**src/rtl/indirect_csr_target.sv**
```systemverilog
`default_nettype none
// ============================================================================
// Module   : indirect_csr_target
// Brief    : 64-bit CSR target with DFH, scratchpads and a STAT counter
//            register. Optional macro INDIRECT_CSR_BYTE_EN enables byte-masked
//            scratch writes.
// Revision : 1.0
// ============================================================================
module indirect_csr_target #(
    parameter int          NUM_SCRATCH = 1,
    parameter logic [63:0] DFH_VALUE   = 64'h3_00000_001000_0020,
    parameter int          ADDR_W      = 12
) (
    input  logic              clk,
    input  logic              rst,
    input  logic              req_valid,
    output logic              req_ready,
    input  logic              req_write,
    input  logic [ADDR_W-1:0] req_addr,
    input  logic [63:0]       req_wdata,
    input  logic [7:0]        req_be,
    output logic              rsp_valid,
    input  logic              rsp_ready,
    output logic [63:0]       rsp_rdata,
    output logic              rsp_err
);
    localparam int                WORD_W   = ADDR_W - 3;
    localparam logic [WORD_W-1:0] STAT_IDX = WORD_W'(NUM_SCRATCH + 1);
    localparam logic [15:0]       CNT_MAX  = 16'hFFFF;

    logic [63:0] scratch_q [NUM_SCRATCH];
    logic [63:0] scratch_d [NUM_SCRATCH];
    logic [15:0] wr_cnt_q, wr_cnt_d;
    logic [15:0] rd_cnt_q, rd_cnt_d;
    logic [15:0] err_cnt_q, err_cnt_d;
    logic        sticky_q, sticky_d;
    logic        rsp_valid_q, rsp_valid_d;
    logic [63:0] rsp_rdata_q, rsp_rdata_d;
    logic        rsp_err_q, rsp_err_d;

    logic              w_accept;
    logic              w_misaligned;
    logic              w_is_dfh;
    logic              w_is_scr;
    logic              w_is_stat;
    logic              w_err;
    logic              w_clr_be;
    logic              w_stat_clear;
    logic [WORD_W-1:0] w_word;
    logic [63:0]       w_wmask;
    logic [63:0]       w_rdval;

    assign req_ready = !rsp_valid_q || rsp_ready;
    assign w_accept  = req_valid && req_ready;

    assign w_word       = req_addr[ADDR_W-1:3];
    assign w_misaligned = |req_addr[2:0];
    assign w_is_dfh     = (w_word == '0);
    assign w_is_scr     = (w_word != '0) && (w_word <= WORD_W'(NUM_SCRATCH));
    assign w_is_stat    = (w_word == STAT_IDX);
    assign w_err        = w_misaligned || !(w_is_dfh || w_is_scr || w_is_stat)
                          || (w_is_dfh && req_write);

`ifdef INDIRECT_CSR_BYTE_EN
    for (genvar b = 0; b < 8; b++) begin : g_be_mask
        assign w_wmask[8*b +: 8] = {8{req_be[b]}};
    end
    assign w_clr_be = req_be[0];
`else
    logic w_unused_be;
    assign w_unused_be = ^req_be;
    assign w_wmask     = '1;
    assign w_clr_be    = 1'b1;
`endif

    // The clear bit is only honoured on a well-formed STAT write.
    assign w_stat_clear = w_accept && req_write && w_is_stat && !w_misaligned
                          && req_wdata[0] && w_clr_be;

    always_comb begin
        w_rdval = '0;
        if (w_is_dfh) begin
            w_rdval = DFH_VALUE;
        end else if (w_is_stat) begin
            w_rdval = {sticky_q, 15'd0, err_cnt_q, rd_cnt_q, wr_cnt_q};
        end else begin
            for (int i = 0; i < NUM_SCRATCH; i++) begin
                if (w_word == WORD_W'(i + 1)) begin
                    w_rdval = scratch_q[i];
                end
            end
        end
    end

    always_comb begin
        scratch_d   = scratch_q;
        wr_cnt_d    = wr_cnt_q;
        rd_cnt_d    = rd_cnt_q;
        err_cnt_d   = err_cnt_q;
        sticky_d    = sticky_q;
        rsp_valid_d = rsp_valid_q;
        rsp_rdata_d = rsp_rdata_q;
        rsp_err_d   = rsp_err_q;

        if (w_accept) begin
            rsp_valid_d = 1'b1;
            rsp_err_d   = w_err;
            rsp_rdata_d = (w_err || req_write) ? 64'd0 : w_rdval;

            if (req_write) begin
                wr_cnt_d = (wr_cnt_q == CNT_MAX) ? wr_cnt_q : wr_cnt_q + 16'd1;
            end else begin
                rd_cnt_d = (rd_cnt_q == CNT_MAX) ? rd_cnt_q : rd_cnt_q + 16'd1;
            end

            if (w_err) begin
                err_cnt_d = (err_cnt_q == CNT_MAX) ? err_cnt_q : err_cnt_q + 16'd1;
                sticky_d  = 1'b1;
            end

            if (w_stat_clear) begin
                wr_cnt_d  = '0;
                rd_cnt_d  = '0;
                err_cnt_d = '0;
                sticky_d  = 1'b0;
            end

            for (int i = 0; i < NUM_SCRATCH; i++) begin
                if (req_write && !w_err && (w_word == WORD_W'(i + 1))) begin
                    scratch_d[i] = (scratch_q[i] & ~w_wmask) | (req_wdata & w_wmask);
                end
            end
        end else if (rsp_ready) begin
            rsp_valid_d = 1'b0;
        end
    end

    always_ff @(posedge clk or posedge rst) begin
        if (rst) begin
            for (int i = 0; i < NUM_SCRATCH; i++) begin
                scratch_q[i] <= '0;
            end
            wr_cnt_q    <= '0;
            rd_cnt_q    <= '0;
            err_cnt_q   <= '0;
            sticky_q    <= 1'b0;
            rsp_valid_q <= 1'b0;
            rsp_rdata_q <= '0;
            rsp_err_q   <= 1'b0;
        end else begin
            scratch_q   <= scratch_d;
            wr_cnt_q    <= wr_cnt_d;
            rd_cnt_q    <= rd_cnt_d;
            err_cnt_q   <= err_cnt_d;
            sticky_q    <= sticky_d;
            rsp_valid_q <= rsp_valid_d;
            rsp_rdata_q <= rsp_rdata_d;
            rsp_err_q   <= rsp_err_d;
        end
    end

    assign rsp_valid = rsp_valid_q;
    assign rsp_rdata = rsp_rdata_q;
    assign rsp_err   = rsp_err_q;

endmodule
`default_nettype wire

```
**config.mk**
```make
export PLATFORM = asap7
export DESIGN_NAME = indirect_csr_target
export DESIGN_NICKNAME = d
export VERILOG_FILES = /design/src/rtl/indirect_csr_target.sv
export SDC_FILE = /design/constraint.sdc
export NUM_CORES = 1
export LEC_CHECK = 0
export ABC_AREA = 1
export BUFFER_PORTS_ARGS = -buffer_cell BUFx2_ASAP7_75t_R
export CORE_MARGIN = 1
export CORE_UTILIZATION = 58
export CORNER = WC
export DETAILED_ROUTE_END_ITERATION = 10
export PLACE_DENSITY = 0.82
export SYNTH_ARGS = -nofsm -noshare
export SYNTH_HDL_FRONTEND = slang
export SYNTH_SLANG_ARGS = --single-unit
```
**constraint.sdc**
```tcl
# times in ps, capacitances in fF
create_clock -name clk -period 1091 [get_ports clk]
set_input_delay 54.55 -clock clk [delete_from_list [all_inputs] [get_ports clk]]
set_output_delay 54.55 -clock clk [all_outputs]
set_load 3 [all_outputs]
```
== Yosys cells after proc, flatten, opt, wreduce, memory -nomap -nowiden ==
Index checks and enable logic that the tools add are counted.

* Input bits: 89
* RAM bits: 0
* Register bits after elaboration: 179
* Logic and storage cells: 68
* Output and inout port bits: 67
* Memories kept: 0
* Memory bits (read-only): 0
* Latch bits: 0

* $lt $le $gt $ge: 1
* Reductions and logical operators: 30
* $mul: 0
* Bitwise logic cells: 0
* Add/subtract/negate cells: 3
* Multiplexer cells: 17
* Div/mod/pow operators: 0
* Shift-type cells: 0
* Eq/ne operators: 9

{| class="wikitable"
|+ Operators with widths
! kind !! number
|-
| two-way mux 64 bit || 4
|-
| two-way mux 16 bit || 9
|-
| adder 16 x 1 -> 16 bit, second input constant || 3
|-
| equality test 16 bit, second input constant || 3
|-
| equality test 9 x 1 -> 1 bit, second input constant || 1
|-
| equality test 9 x 2 -> 1 bit, second input constant || 1
|-
| less-or-equal comparator 9 x 1 -> 1 bit, second input constant || 1
|-
| logical AND 1 bit || 9
|-
| zero test 9 bit || 1
|-
| AND reduction 3 bit || 3
|-
| nonzero test 9 bit || 1
|-
| logical OR 1 bit || 6
|-
| inequality test 2 bit, second input constant || 3
|-
| nonzero test 2 bit || 3
|-
| zero test 1 bit || 4
|-
| two-way mux 1 bit || 4
|-
| AND reduction 2 bit || 2
|-
| OR reduction 3 bit || 1
|-
| inequality test 2 x 1 -> 1 bit, second input constant || 1
|}

== Logic depth before layout (Yosys ltp) ==
Gate-level depths: netlist of run 1.

* Depth after elaboration: 11
* Gate-level depth with buffers: 10
* Gate-level depth less buffers: 9

== Worst setup path before layout of run 1 ==
Ideal clock, no wire load.

* Kind: flip-flop to flip-flop
* From: register rd_cnt_q[0]
* To: register rd_cnt_q[4]
* Arrival: 421.8 ps
* Cell stages (with the launch flop): 10
* Buffers on the path: 1
* Slack: 629.0 ps
* Cell sequence: DFFASRHQNx1 > NOR2x2 > NAND2x2 > NOR3x2 > NAND3x2 > NOR2x1 > AOI21x1 > BUFx6f > NAND2x1 > OAI21x1

* Cells in the longest elaborated chain, start to end: 4
* Elaborated cells on any way between the ends: 7
* Those cells by class: add/sub: 1; eq/ne: 2; mux: 3; reduce/logical: 1

{| class="wikitable"
|+ RTL lines
! what !! line !! text
|-
| start: declaration || 34 || <nowiki>logic [15:0] rd_cnt_q, rd_cnt_d;</nowiki>
|-
| start signal: assignment || 153 || <nowiki>rd_cnt_q <= rd_cnt_d;</nowiki>
|-
| adder 16 x 1 -> 16 bit || 113 || <nowiki>rd_cnt_d = (rd_cnt_q == CNT_MAX) ? rd_cnt_q : rd_cnt_q + 16'd1;</nowiki>
|-
| two-way mux 16 bit || 113 ||
|-
| two-way mux 16 bit || 110 || <nowiki>if (req_write) begin</nowiki>
|-
| two-way mux 16 bit || 121 || <nowiki>if (w_stat_clear) begin</nowiki>
|}

Several ways; a longest one is shown, not always the timed one. The select of a mux whose other input is x is not followed.
A chain may end at the register's enable or synchronous reset.

== Final worst setup path of run 1 ==
* From: register rsp_valid_q, in the netlist rsp_valid
* To: register rsp_rdata_q[47], in the netlist rsp_rdata[47]

* Cells in the longest elaborated chain, start to end: 3

{| class="wikitable"
|+ RTL lines
! what !! line !! text
|-
| start: declaration || 37 || <nowiki>logic rsp_valid_q, rsp_valid_d;</nowiki>
|-
| start signal: assignment || 156 || <nowiki>rsp_valid_q <= rsp_valid_d;</nowiki>
|-
| zero test 1 bit || 53 || <nowiki>assign req_ready = !rsp_valid_q || rsp_ready;</nowiki>
|-
| logical OR 1 bit || 53 ||
|-
| logical AND 1 bit || 54 || <nowiki>assign w_accept = req_valid && req_ready;</nowiki>
|-
| end signal: assignment || 157 || <nowiki>rsp_rdata_q <= rsp_rdata_d;</nowiki>
|-
| end: declaration || 38 || <nowiki>logic [63:0] rsp_rdata_q, rsp_rdata_d;</nowiki>
|}

No other way between the ends.

==> results.sh, run 1 <==
export IMPL_fin_cells=1470
export IMPL_fillCellCount=1154
export IMPL_wl_per_cell_um=1.97
export IMPL_arrival_ps=802
export IMPL_core_area_um2=239
export IMPL_power_total_w=0.000319
export IMPL_fin_nets=1432
export IMPL_synth_seq_area_share_pct=48.4
export IMPL_post_route_min_period_ps=719
export IMPL_tns_ps=0
export IMPL_first_pass_iters=4
export IMPL_synthCells=944
export IMPL_synth_area_top_cells="DFFASRHQNx1 48%, OAI21x1 7.0%, NAND2x1 6.8%"
export IMPL_grtUsageTotal_pct=11.6
export IMPL_rows=57
export IMPL_powerDensity_mw_per_mm2=1870
export IMPL_final_hold_viol_count=0
export IMPL_synth_common_cells="179 x DFFASRHQNx1, 170 x INVx1, 109 x NAND2x1"
export IMPL_drive_above_1_share_pct=29.1
export IMPL_clock_fmax_mhz=1390
export IMPL_synth_ff_type="DFFASRHQNx1"
export IMPL_drtAntennaViolNets=0
export IMPL_worstHoldPathType="primary input to async pin"
export IMPL_die_height_um=17.5
export IMPL_cpMaxStageDelayCell="BUFx2"
export IMPL_ys_types=40
export IMPL_max_stage_delay_ps=115
export IMPL_cts_sinks=179
export IMPL_h_tree_depth=4
export IMPL_path_common_cell="NOR2x2"
export IMPL_wl_um=2900
export IMPL_path_max_fanout=24
export IMPL_fin_crit_sh_pct=65.9
export IMPL_synth_area_um2=140
export IMPL_utilization_pct=71.6
export IMPL_status="complete, no violations"
export IMPL_end_kind="flip-flop"
export IMPL_start_kind="flip-flop"
export IMPL_drt_initial_drc_count=267
export IMPL_grt_setup_unrepaired="no"
export IMPL_max_slew_margin_pct=12.5
export IMPL_synth_most_common_cell="DFFASRHQNx1"
export IMPL_dp_hpwl_um=1880
export IMPL_port_buffers=147
export IMPL_p_leak_nw=1720
export IMPL_routed_via_density=6.81
export IMPL_routabilityCongestion=0.566
export IMPL_async_reset_ff_share_pct=100
export IMPL_fp_dieW_um=17.5
export IMPL_maxSlewViolCount=0
export IMPL_overflow=0
export IMPL_grt_max_degree=71
export IMPL_m2_length_um=971
export IMPL_yosys_area_top_type_share_pct=48.4
export IMPL_diodes=0
export IMPL_clk_latency_ps=126
export IMPL_drc=0
export IMPL_path_cells="NOR2x2 -> NOR2x2 -> AND2x2 -> INVx2 -> NOR2x2 -> INVx3 -> AO21x2 -> BUFx2 -> OAI21x1"
export IMPL_syn_to_final_growth_pct=21.8
export IMPL_cts_tree="built"
export IMPL_worst_r2r_path_depth=9
export IMPL_io_pins=156
export IMPL_dieArea_um2=308
export IMPL_critPathRequiredTime_ps=1174
export IMPL_synth_top_area_cell="DFFASRHQNx1"
export IMPL_root_buffer="BUFx4"
export IMPL_route_vias_total=10000
export IMPL_setup_viol_count_final=0
export IMPL_clkTransAtPathRegs_ps=28
export IMPL_syn_avg_cell_area_um2=0.148
export IMPL_cts_buffers_inserted=17
export IMPL_grt_pass1_vias=9260
export IMPL_wl_m3_um=1460
export IMPL_finClkSkew_ps=8.79
export IMPL_cts_resized=0
export IMPL_ys_ff_latch=179
export IMPL_grt_first_pass_wirelength_um=4620
export IMPL_whs_ps=3.86
export IMPL_wl_m4_um=365
export IMPL_crit_type="flip-flop to flip-flop"
export IMPL_cap_violations=0
export IMPL_cts_buffer_depth=2
export IMPL_irDropWorstVdd_uv=953
export IMPL_worst_pin_slew_ps=280
export IMPL_yosys_warnings=1
export IMPL_place_inst=1326
export IMPL_start_util_pct=58.8
## routing by layer
layer | GRT usage (%) | share of wire [%] | vias to the layer above
M7 | 0 | 0 | -
M6 | 0 | 0 | 0
M4 | 3.09 | 13 | 102
M1 | - | - | 3643
M5 | 3.01 | 3.3 | 0
M3 | 23.6 | 51 | 775
M2 | 27.4 | 34 | 5496
## critical path: cells and delay by family, from the launching register on
family | cells | cell delay (ps)
and+or+nand+nor | 4 | 220
DFF | 1 | 101
buffers and inverters | 3 | 190
AOI/OAI and AO/OA | 2 | 139
## per-stage QoR
stage | setup slack, ps | area (um^2)
floorplan | 175 | 148
global placement | 397 | 157
detailed placement | 392 | 157
CTS | 385 | 169
global route | 355 | 171
finish | 372 | 171
## path summary, 6_finish.rpt
path	slack [ps]	from	endpoint
max	372	rsp_valid	rsp_rdata[47]
min	4	rst	scratch_q[50]
max reg2reg	372	rsp_valid	rsp_rdata[47]
min reg2reg	82	scratch_q[27]	scratch_q[27]
max in group asynchronous	850	rst	rsp_rdata[18]
min in group clk	4	req_wdata[62]	scratch_q[62]
## layout by cell type, fill, tap and decap left out, drive strengths merged, types with 12 or more instances in the layout
master	n
AOI21	19
OAI22	22
AO32	15
INV	185
TIEHI	179
AOI22	35
DFFASRHQN	179
OAI21	84
OA22	12
NAND2	115
AO21	57
AND3	59
XOR2	28
NOR2	43
BUF	286
## kinds of logic (layout without fill, tap and decap cells)
family                 count (synthesis)  in the layout  share of synthesized area (%)
AO/OA/AOI/OAI                        249            249                           21.1
AND/OR/NAND/NOR                      245            245                           17.1
buffers and inverters                240            474                           9.96
flip-flops                           179            179                           48.4
XOR/XNOR                              30             30                           3.43
other                                  1            179                         0.0312
## flip-flops by register name, indices dropped and copies added, names as in the netlist
signal and flops:
rsp_valid 1, sticky_q 1, rsp_rdata 64, scratch_q 64
wr_cnt_q 16, rd_cnt_q 16, err_cnt_q 16, rsp_err 1
## layout make-up
class,instances,area [um^2],area share [%]
clock buffer,21,4.16,2.43
clock inverter,11,1.71,0.999
inverter,177,8.11,4.75
multi-input combinational,524,58.3,34.1
sequential,179,67.9,39.7
tap,114,3.32,1.95
tie,179,7.83,4.59
timing repair buffer,265,19.4,11.4
## power by group
group / total, W / switching, W / internal [W]
sequential: 0.000125 / 0.0000135 / 0.000111
clock: 0.000127 / 0.0000599 / 0.0000667
combinational: 0.0000676 / 0.0000364 / 0.0000299
total: 0.000319 / 0.000110 / 0.000208
## timing repair
action	4_1_cts	5_1_grt
hold buffers	95	17
hold endpoints to repair	104	17
setup buffers	0	0
endpoints found under the setup margin	0	0
(Power assumes the default switching activity.)
==> inputs of run 2 (changes only) <==
--- a/config.mk
+++ b/config.mk
@@ -5,13 +5,13 @@
 export SDC_FILE = /design/constraint.sdc
 export NUM_CORES = 1
 export LEC_CHECK = 0
-export ABC_AREA = 1
+export ABC_AREA = 0
 export BUFFER_PORTS_ARGS = -buffer_cell BUFx2_ASAP7_75t_R
 export CORE_MARGIN = 1
-export CORE_UTILIZATION = 58
+export CORE_UTILIZATION = 57
 export CORNER = WC
 export DETAILED_ROUTE_END_ITERATION = 10
-export PLACE_DENSITY = 0.82
+export PLACE_DENSITY = 0.81
 export SYNTH_ARGS = -nofsm -noshare
 export SYNTH_HDL_FRONTEND = slang
 export SYNTH_SLANG_ARGS = --single-unit
==> constraint.sdc (replaced) <==
# times in ps, capacitances in fF
create_clock -name clk -period 690 [get_ports clk]
set_input_delay 34.5 -clock clk [delete_from_list [all_inputs] [get_ports clk]]
set_output_delay 34.5 -clock clk [all_outputs]
set_load 3 [all_outputs]
==> results.sh, run 2 <==
export IMPL_status="complete, no violations"
export IMPL_synth_seq_area_share_pct=54.4
export IMPL_drc=0
export IMPL_setup_viol_count_final=0
export IMPL_yosys_warnings=1
export IMPL_die_height_um=16.8
export IMPL_critPathBufInv=0
export IMPL_syn_to_final_growth_pct=30.9
export IMPL_synth_top_area_cell="DFFASRHQNx1"
export IMPL_irDropWorstVdd_uv=1560
export IMPL_io_pins=156
export IMPL_cts_buffer_depth=2
export IMPL_clkTransAtPathRegs_ps=25
export IMPL_post_dp_cell_area_um2=143
export IMPL_root_buffer="BUFx4"
export IMPL_finClkSkew_ps=9.47
export IMPL_synth_ff_type="DFFASRHQNx1"
export IMPL_cpMaxStageDelayCell="DFFASRHQNx1"
export IMPL_clock_fmax_mhz=1750
export IMPL_cts_tree="built"
export IMPL_cts_resized=0
export IMPL_yosys_area_top_type_share_pct=54.4
export IMPL_path_common_cell="OR5x1"
export IMPL_utilization_pct=76.0
export IMPL_sw_frac_of_total_pct=30.8
export IMPL_first_pass_iters=5
export IMPL_switchingPower_w=0.000171
export IMPL_synthCells=756
export IMPL_ys_types=33
export IMPL_end_kind="flip-flop"
export IMPL_drtAntennaViolNets=0
export IMPL_final_common_cell="BUFx2"
export IMPL_p_leak_nw=1830
export IMPL_place_inst=1147
export IMPL_synth_area_top_cells="DFFASRHQNx1 54%, OAI22x1 7.4%, OA21x2 5.7%"
export IMPL_hold_buffers=204
export IMPL_dieArea_um2=282
export IMPL_fin_cells=1383
export IMPL_dp_hpwl_um=1650
export IMPL_path_cells="OR5x1 -> OR4x1 -> OR3x2 -> OR5x1 -> XOR2x2 -> AND2x4"
export IMPL_syn_avg_cell_area_um2=0.165
export IMPL_crit_type="flip-flop to flip-flop"
export IMPL_post_route_min_period_ps=571
export IMPL_post_cts_setup_buffers=0
export IMPL_routabilityCongestion=0.547
export IMPL_fin_area_um2=163
export IMPL_powerDensity_mw_per_mm2=3410
export IMPL_grt_first_pass_wirelength_um=4350
export IMPL_wl_per_cell_um=1.90
export IMPL_synth_common_cells="179 x DFFASRHQNx1, 82 x INVx1, 78 x NAND2x1"
export IMPL_fin_nets=1352
export IMPL_cts_sinks=179
export IMPL_max_stage_delay_ps=124
export IMPL_arrival_ps=664
export IMPL_grt_setup_unrepaired="no"
export IMPL_tns_ps=0
export IMPL_start_kind="flip-flop"
export IMPL_synth_most_common_cell="DFFASRHQNx1"
export IMPL_overflow=0
export IMPL_grt_pass1_vias=9034
export IMPL_drt_initial_drc_count=274
export IMPL_power_frac_seq_pct=46.7
export IMPL_core_area_um2=215
export IMPL_final_cell_mix="362 x BUFx2, 179 x DFFASRHQNx1, 179 x TIEHIx1"
export IMPL_port_buffers=147
export IMPL_critPathTopFamily="simple AND/OR/NAND/NOR gates"
export IMPL_max_slew_margin_pct=12.4
export IMPL_critPathRequiredTime_ps=782
export IMPL_wl_um=2630
export IMPL_cap_violations=0
export IMPL_route_vias_total=9384
export IMPL_fin_crit_sh_pct=82.8
export IMPL_synth_area_um2=125
export IMPL_h_tree_depth=4
export IMPL_final_hold_viol_count=0
export IMPL_routed_via_density=6.79
export IMPL_drive_above_1_share_pct=43.8
export IMPL_maxSlewViolCount=0
export IMPL_clkPwrFrac_pct=34.3
export IMPL_ys_ff_latch=179
export IMPL_grtUsageTotal_pct=11.6
export IMPL_cts_buffers_inserted=17
export IMPL_path_max_fanout=6
export IMPL_async_reset_ff_share_pct=100
export IMPL_start_util_pct=58.0
export IMPL_worstHoldPathType="primary input to async pin"
export IMPL_p_comb_share_pct=19.0
export IMPL_intPower_w=0.000383
export IMPL_r2r_start="wr_cnt_q[0]"
export IMPL_diodes=0
export IMPL_worst_pin_slew_ps=280
export IMPL_fp_dieW_um=16.8
export IMPL_grt_max_degree=103
export IMPL_rows=54
export IMPL_clk_latency_ps=126
export IMPL_startpoint="wr_cnt_q[0]"
-- run 2: changes by cell type in the layout (fill, tap and decap cells not counted), sizes merged, moves of 37 or more --
cell	previous run	this run
OAI21	84	19
OAI22	22	63
INV	185	90
NAND2	115	78
AND3	59	19
OA21	4	70
BUF	286	387
AO21	57	12
-- run 2: metrics by stage --
| stage | hold WS [ps] | worst slack, ps | power, W |
|---|---|---|---|
| 3_5_place_dp | 72.8 | 129 | 0.000357 |
| 4_1_cts | 1.04 | 122 | 0.000556 |
| 5_1_grt | 9.60 | 113 | 0.000573 |
| 2_1_floorplan | 37.4 | 150 | 0.000344 |
| 3_3_place_gp | 71.8 | 132 | 0.000355 |
| 6_report | 12.0 | 119 | 0.000556 |
-- run 2: final cells by class --
type / count / area, um^2
Clock buffer: 22 / 4.10
Multi-Input combinational cell: 439 / 48.9
Inverter: 82 / 3.66
Clock inverter: 9 / 1.06
Timing Repair Buffer: 365 / 26.8
Fill cell: 1029 / 51.6
Sequential cell: 179 / 67.9
Tap cell: 108 / 3.15
Tie cell: 179 / 7.83
-- run 2: cells by family (layout without fill, tap and decap cells) --
kind of cell / Yosys count / count (layout) / share of synthesized area (%)
buffers and inverters: 137 / 478 / 6.38
xor gates and xnor gates: 12 / 12 / 1.54
DFF: 179 / 179 / 54.4
other: 1 / 179 / 0.0351
AOI/OAI and AO/OA: 232 / 232 / 23.4
and+or+nand+nor: 195 / 195 / 14.3
-- run 2: layer usage --
layer	vias up	GRT usage [%]	part of all wire, %	routed length (um)
M4	87	3.63	12	313
M2	5185	26.5	34	902
M3	668	24.3	51	1350
M1	3444	-	-	-
M6	0	0	0	0
M7	-	0	0	0
M5	0	2.55	2.6	69
-- run 2: final timing paths --
| check | to | slack (ps) | cells after the start |
|---|---|---|---|
| min in group clk | wr_cnt_q[14] | 15 | 5 |
| worst min register to register | rsp_rdata[53] | 79 | 1 |
| max in group asynchronous | scratch_q[58] | 438 | 5 |
| worst max register to register | wr_cnt_q[13] | 119 | 6 |
| worst min-delay path | rsp_rdata[46] | 12 | 4 |
| worst max-delay path | wr_cnt_q[13] | 119 | 6 |
-- run 2: worst register-to-register path, stage delays in order, from the launching register on --
cell	delay, ps
DFFASRHQNx1	124
OR5x1	90
OR4x1	82
OR3x2	75
OR5x1	86
XOR2x2	57
AND2x4	27
-- run 2: power by group through the flow --
stage / combinational, W / clock (W) / sequential [W]
5_1_grt: 0.000111 / 0.000200 / 0.000262
4_1_cts: 0.000104 / 0.000192 / 0.000260
3_5_place_dp: 0.0000932 / 0 / 0.000264
6_report: 0.000105 / 0.000191 / 0.000260
2_1_floorplan: 0.0000872 / 0 / 0.000257
3_3_place_gp: 0.0000920 / 0 / 0.000263
==> inputs of run 3 (changes only) <==
--- a/config.mk
+++ b/config.mk
@@ -8,10 +8,10 @@
 export ABC_AREA = 0
 export BUFFER_PORTS_ARGS = -buffer_cell BUFx2_ASAP7_75t_R
 export CORE_MARGIN = 1
-export CORE_UTILIZATION = 57
+export CORE_UTILIZATION = 52
 export CORNER = WC
 export DETAILED_ROUTE_END_ITERATION = 10
-export PLACE_DENSITY = 0.81
+export PLACE_DENSITY = 0.78
 export SYNTH_ARGS = -nofsm -noshare
 export SYNTH_HDL_FRONTEND = slang
 export SYNTH_SLANG_ARGS = --single-unit
==> constraint.sdc (replaced) <==
# times in ps, capacitances in fF
create_clock -name clk -period 505 [get_ports clk]
set_input_delay 25.25 -clock clk [delete_from_list [all_inputs] [get_ports clk]]
set_output_delay 25.25 -clock clk [all_outputs]
set_load 3 [all_outputs]
==> results.sh, run 3 (synthesis gave the netlist of run 2 again) <==
export IMPL_tns_ps=0
export IMPL_max_slew_margin_pct=19.1
export IMPL_cts_buffers_inserted=17
export IMPL_routed_via_density=6.62
export IMPL_routabilityCongestion=0.559
export IMPL_post_route_min_period_ps=492
export IMPL_cts_buffer_depth=2
export IMPL_final_common_cell="BUFx2"
export IMPL_post_dp_cell_area_um2=147
export IMPL_wl_m3_um=1390
export IMPL_ff_latch_area_um2=67.9
export IMPL_status="complete, no violations"
export IMPL_worst_pin_slew_ps=259
export IMPL_dieArea_um2=306
export IMPL_wl_per_cell_um=1.86
export IMPL_start_kind="flip-flop"
export IMPL_setup_viol_count_final=0
export IMPL_utilization_pct=70.8
export IMPL_rows=57
export IMPL_fillCellCount=1167
export IMPL_drc=0
export IMPL_fin_crit_sh_pct=97.4
export IMPL_core_area_um2=238
export IMPL_critPathBufInv=1
export IMPL_final_cell_mix="402 x BUFx2, 179 x DFFASRHQNx1, 179 x TIEHIx1"
export IMPL_end_kind="flip-flop"
export IMPL_clk_latency_ps=126
export IMPL_path_max_fanout=4
export IMPL_final_hold_viol_count=0
export IMPL_fin_area_um2=168
export IMPL_path_cells="OR5x1 -> OR4x1 -> OR3x2 -> BUFx2 -> OR2x2 -> XOR2x2 -> AND2x2"
export IMPL_start_util_pct=52.5
export IMPL_first_pass_iters=3
export IMPL_root_buffer="BUFx4"
export IMPL_drive_above_1_share_pct=46.0
export IMPL_drtAntennaViolNets=0
export IMPL_setup_ws_ps=13.2
export IMPL_wl_m4_um=292
export IMPL_cts_tree="built"
export IMPL_syn_to_final_growth_pct=34.9
export IMPL_overflow=0
export IMPL_max_stage_delay_ps=94
export IMPL_m2_length_um=923
export IMPL_worstHoldPathType="primary input to flip-flop"
export IMPL_die_height_um=17.5
export IMPL_fp_dieW_um=17.5
export IMPL_fin_nets=1403
export IMPL_top_layer="M5"
export IMPL_grt_setup_unrepaired="no"
export IMPL_crit_type="flip-flop to flip-flop"
export IMPL_dp_hpwl_um=1780
export IMPL_diodes=0
export IMPL_critPathRequiredTime_ps=599
export IMPL_whs_ps=3.84
export IMPL_maxSlewViolCount=0
export IMPL_grtUsageTotal_pct=10.8
export IMPL_cap_violations=0
export IMPL_multi_input_area_um2=48.9
export IMPL_drt_initial_drc_count=188
export IMPL_powerDensity_mw_per_mm2=4680
export IMPL_grt_max_degree=90
export IMPL_cpMaxStageDelayCell="DFFASRHQNx1"
export IMPL_p_leak_nw=1910
export IMPL_grt_pass1_vias=9165
export IMPL_port_buffers=147
export IMPL_cts_sinks=179
export IMPL_route_vias_total=9542
export IMPL_clock_fmax_mhz=2030
export IMPL_finClkSkew_ps=9.42
export IMPL_arrival_ps=586
export IMPL_clkTransAtPathRegs_ps=26
export IMPL_grt_first_pass_wirelength_um=4370
export IMPL_io_pins=156
export IMPL_h_tree_depth=4
export IMPL_wl_um=2680
export IMPL_cts_resized=0
export IMPL_irDropWorstVdd_uv=2210
export IMPL_place_ws_ps=13.9
export IMPL_critPathTopFamily="simple AND/OR/NAND/NOR gates"
run 3: per-layer routing:
| layer | track usage, % | vias up |
|---|---|---|
| M7 | 0 | - |
| M6 | 0 | 0 |
| M5 | 2.49 | 0 |
| M4 | 3.27 | 94 |
| M3 | 23.2 | 613 |
| M2 | 24.0 | 5288 |
| M1 | - | 3547 |
run 3: power by group:
| group | leakage (nW) | internal, W | total, W | switching, W |
|---|---|---|---|---|
| clock | 99.3 | 0.000130 | 0.000267 | 0.000136 |
| sequential | 446 | 0.000305 | 0.000335 | 0.0000303 |
| combinational | 1370 | 0.0000974 | 0.000186 | 0.0000869 |
| total | 1910 | 0.000532 | 0.000788 | 0.000253 |
run 3: tightest hold or removal path, cell delays in order:
cell,delay (ps)
BUFx2,19
BUFx2,23
BUFx2,29
OAI21x1,22
AO21x1,34
run 3: path summary, 6_finish.rpt:
kind,endpoint,depth (start not counted),slack [ps],from
setup / recovery,wr_cnt_q[9],7,13,wr_cnt_q[2]
hold / removal,rsp_rdata[60],5,4,req_valid
setup reg to reg,wr_cnt_q[9],7,13,wr_cnt_q[2]
hold reg to reg,rsp_rdata[50],1,80,scratch_q[50]
max in group asynchronous,scratch_q[13],6,286,rst
min in group asynchronous,scratch_q[53],5,19,rst
run 3: through the flow:
step / std cells / power, W
finish: 1441 / 0.000788
global route: 1441 / 0.000810
CTS: 1438 / 0.000788
detailed placement: 1202 / 0.000509
global placement: 1202 / 0.000506
floorplan: 934 / 0.000470
run 3: cell type report:
class / instances / area share [%]
clock inverters: 13 / 1.25
multi-input cells: 439 / 29.1
flip-flops and latches: 179 / 40.3
repair buffers: 416 / 18.4
tie cells: 179 / 4.65
well taps: 114 / 1.98
inverters: 82 / 2.17
clock buffers: 19 / 2.15
run 3: timing repair:
| action | 4_1_cts | 5_1_grt |
|---|---|---|
| hold endpoints to repair | 158 | 12 |
| hold buffers | 204 | 1 |
| setup buffers | 0 | 2 |
| setup endpoints to repair | 0 | 41 |
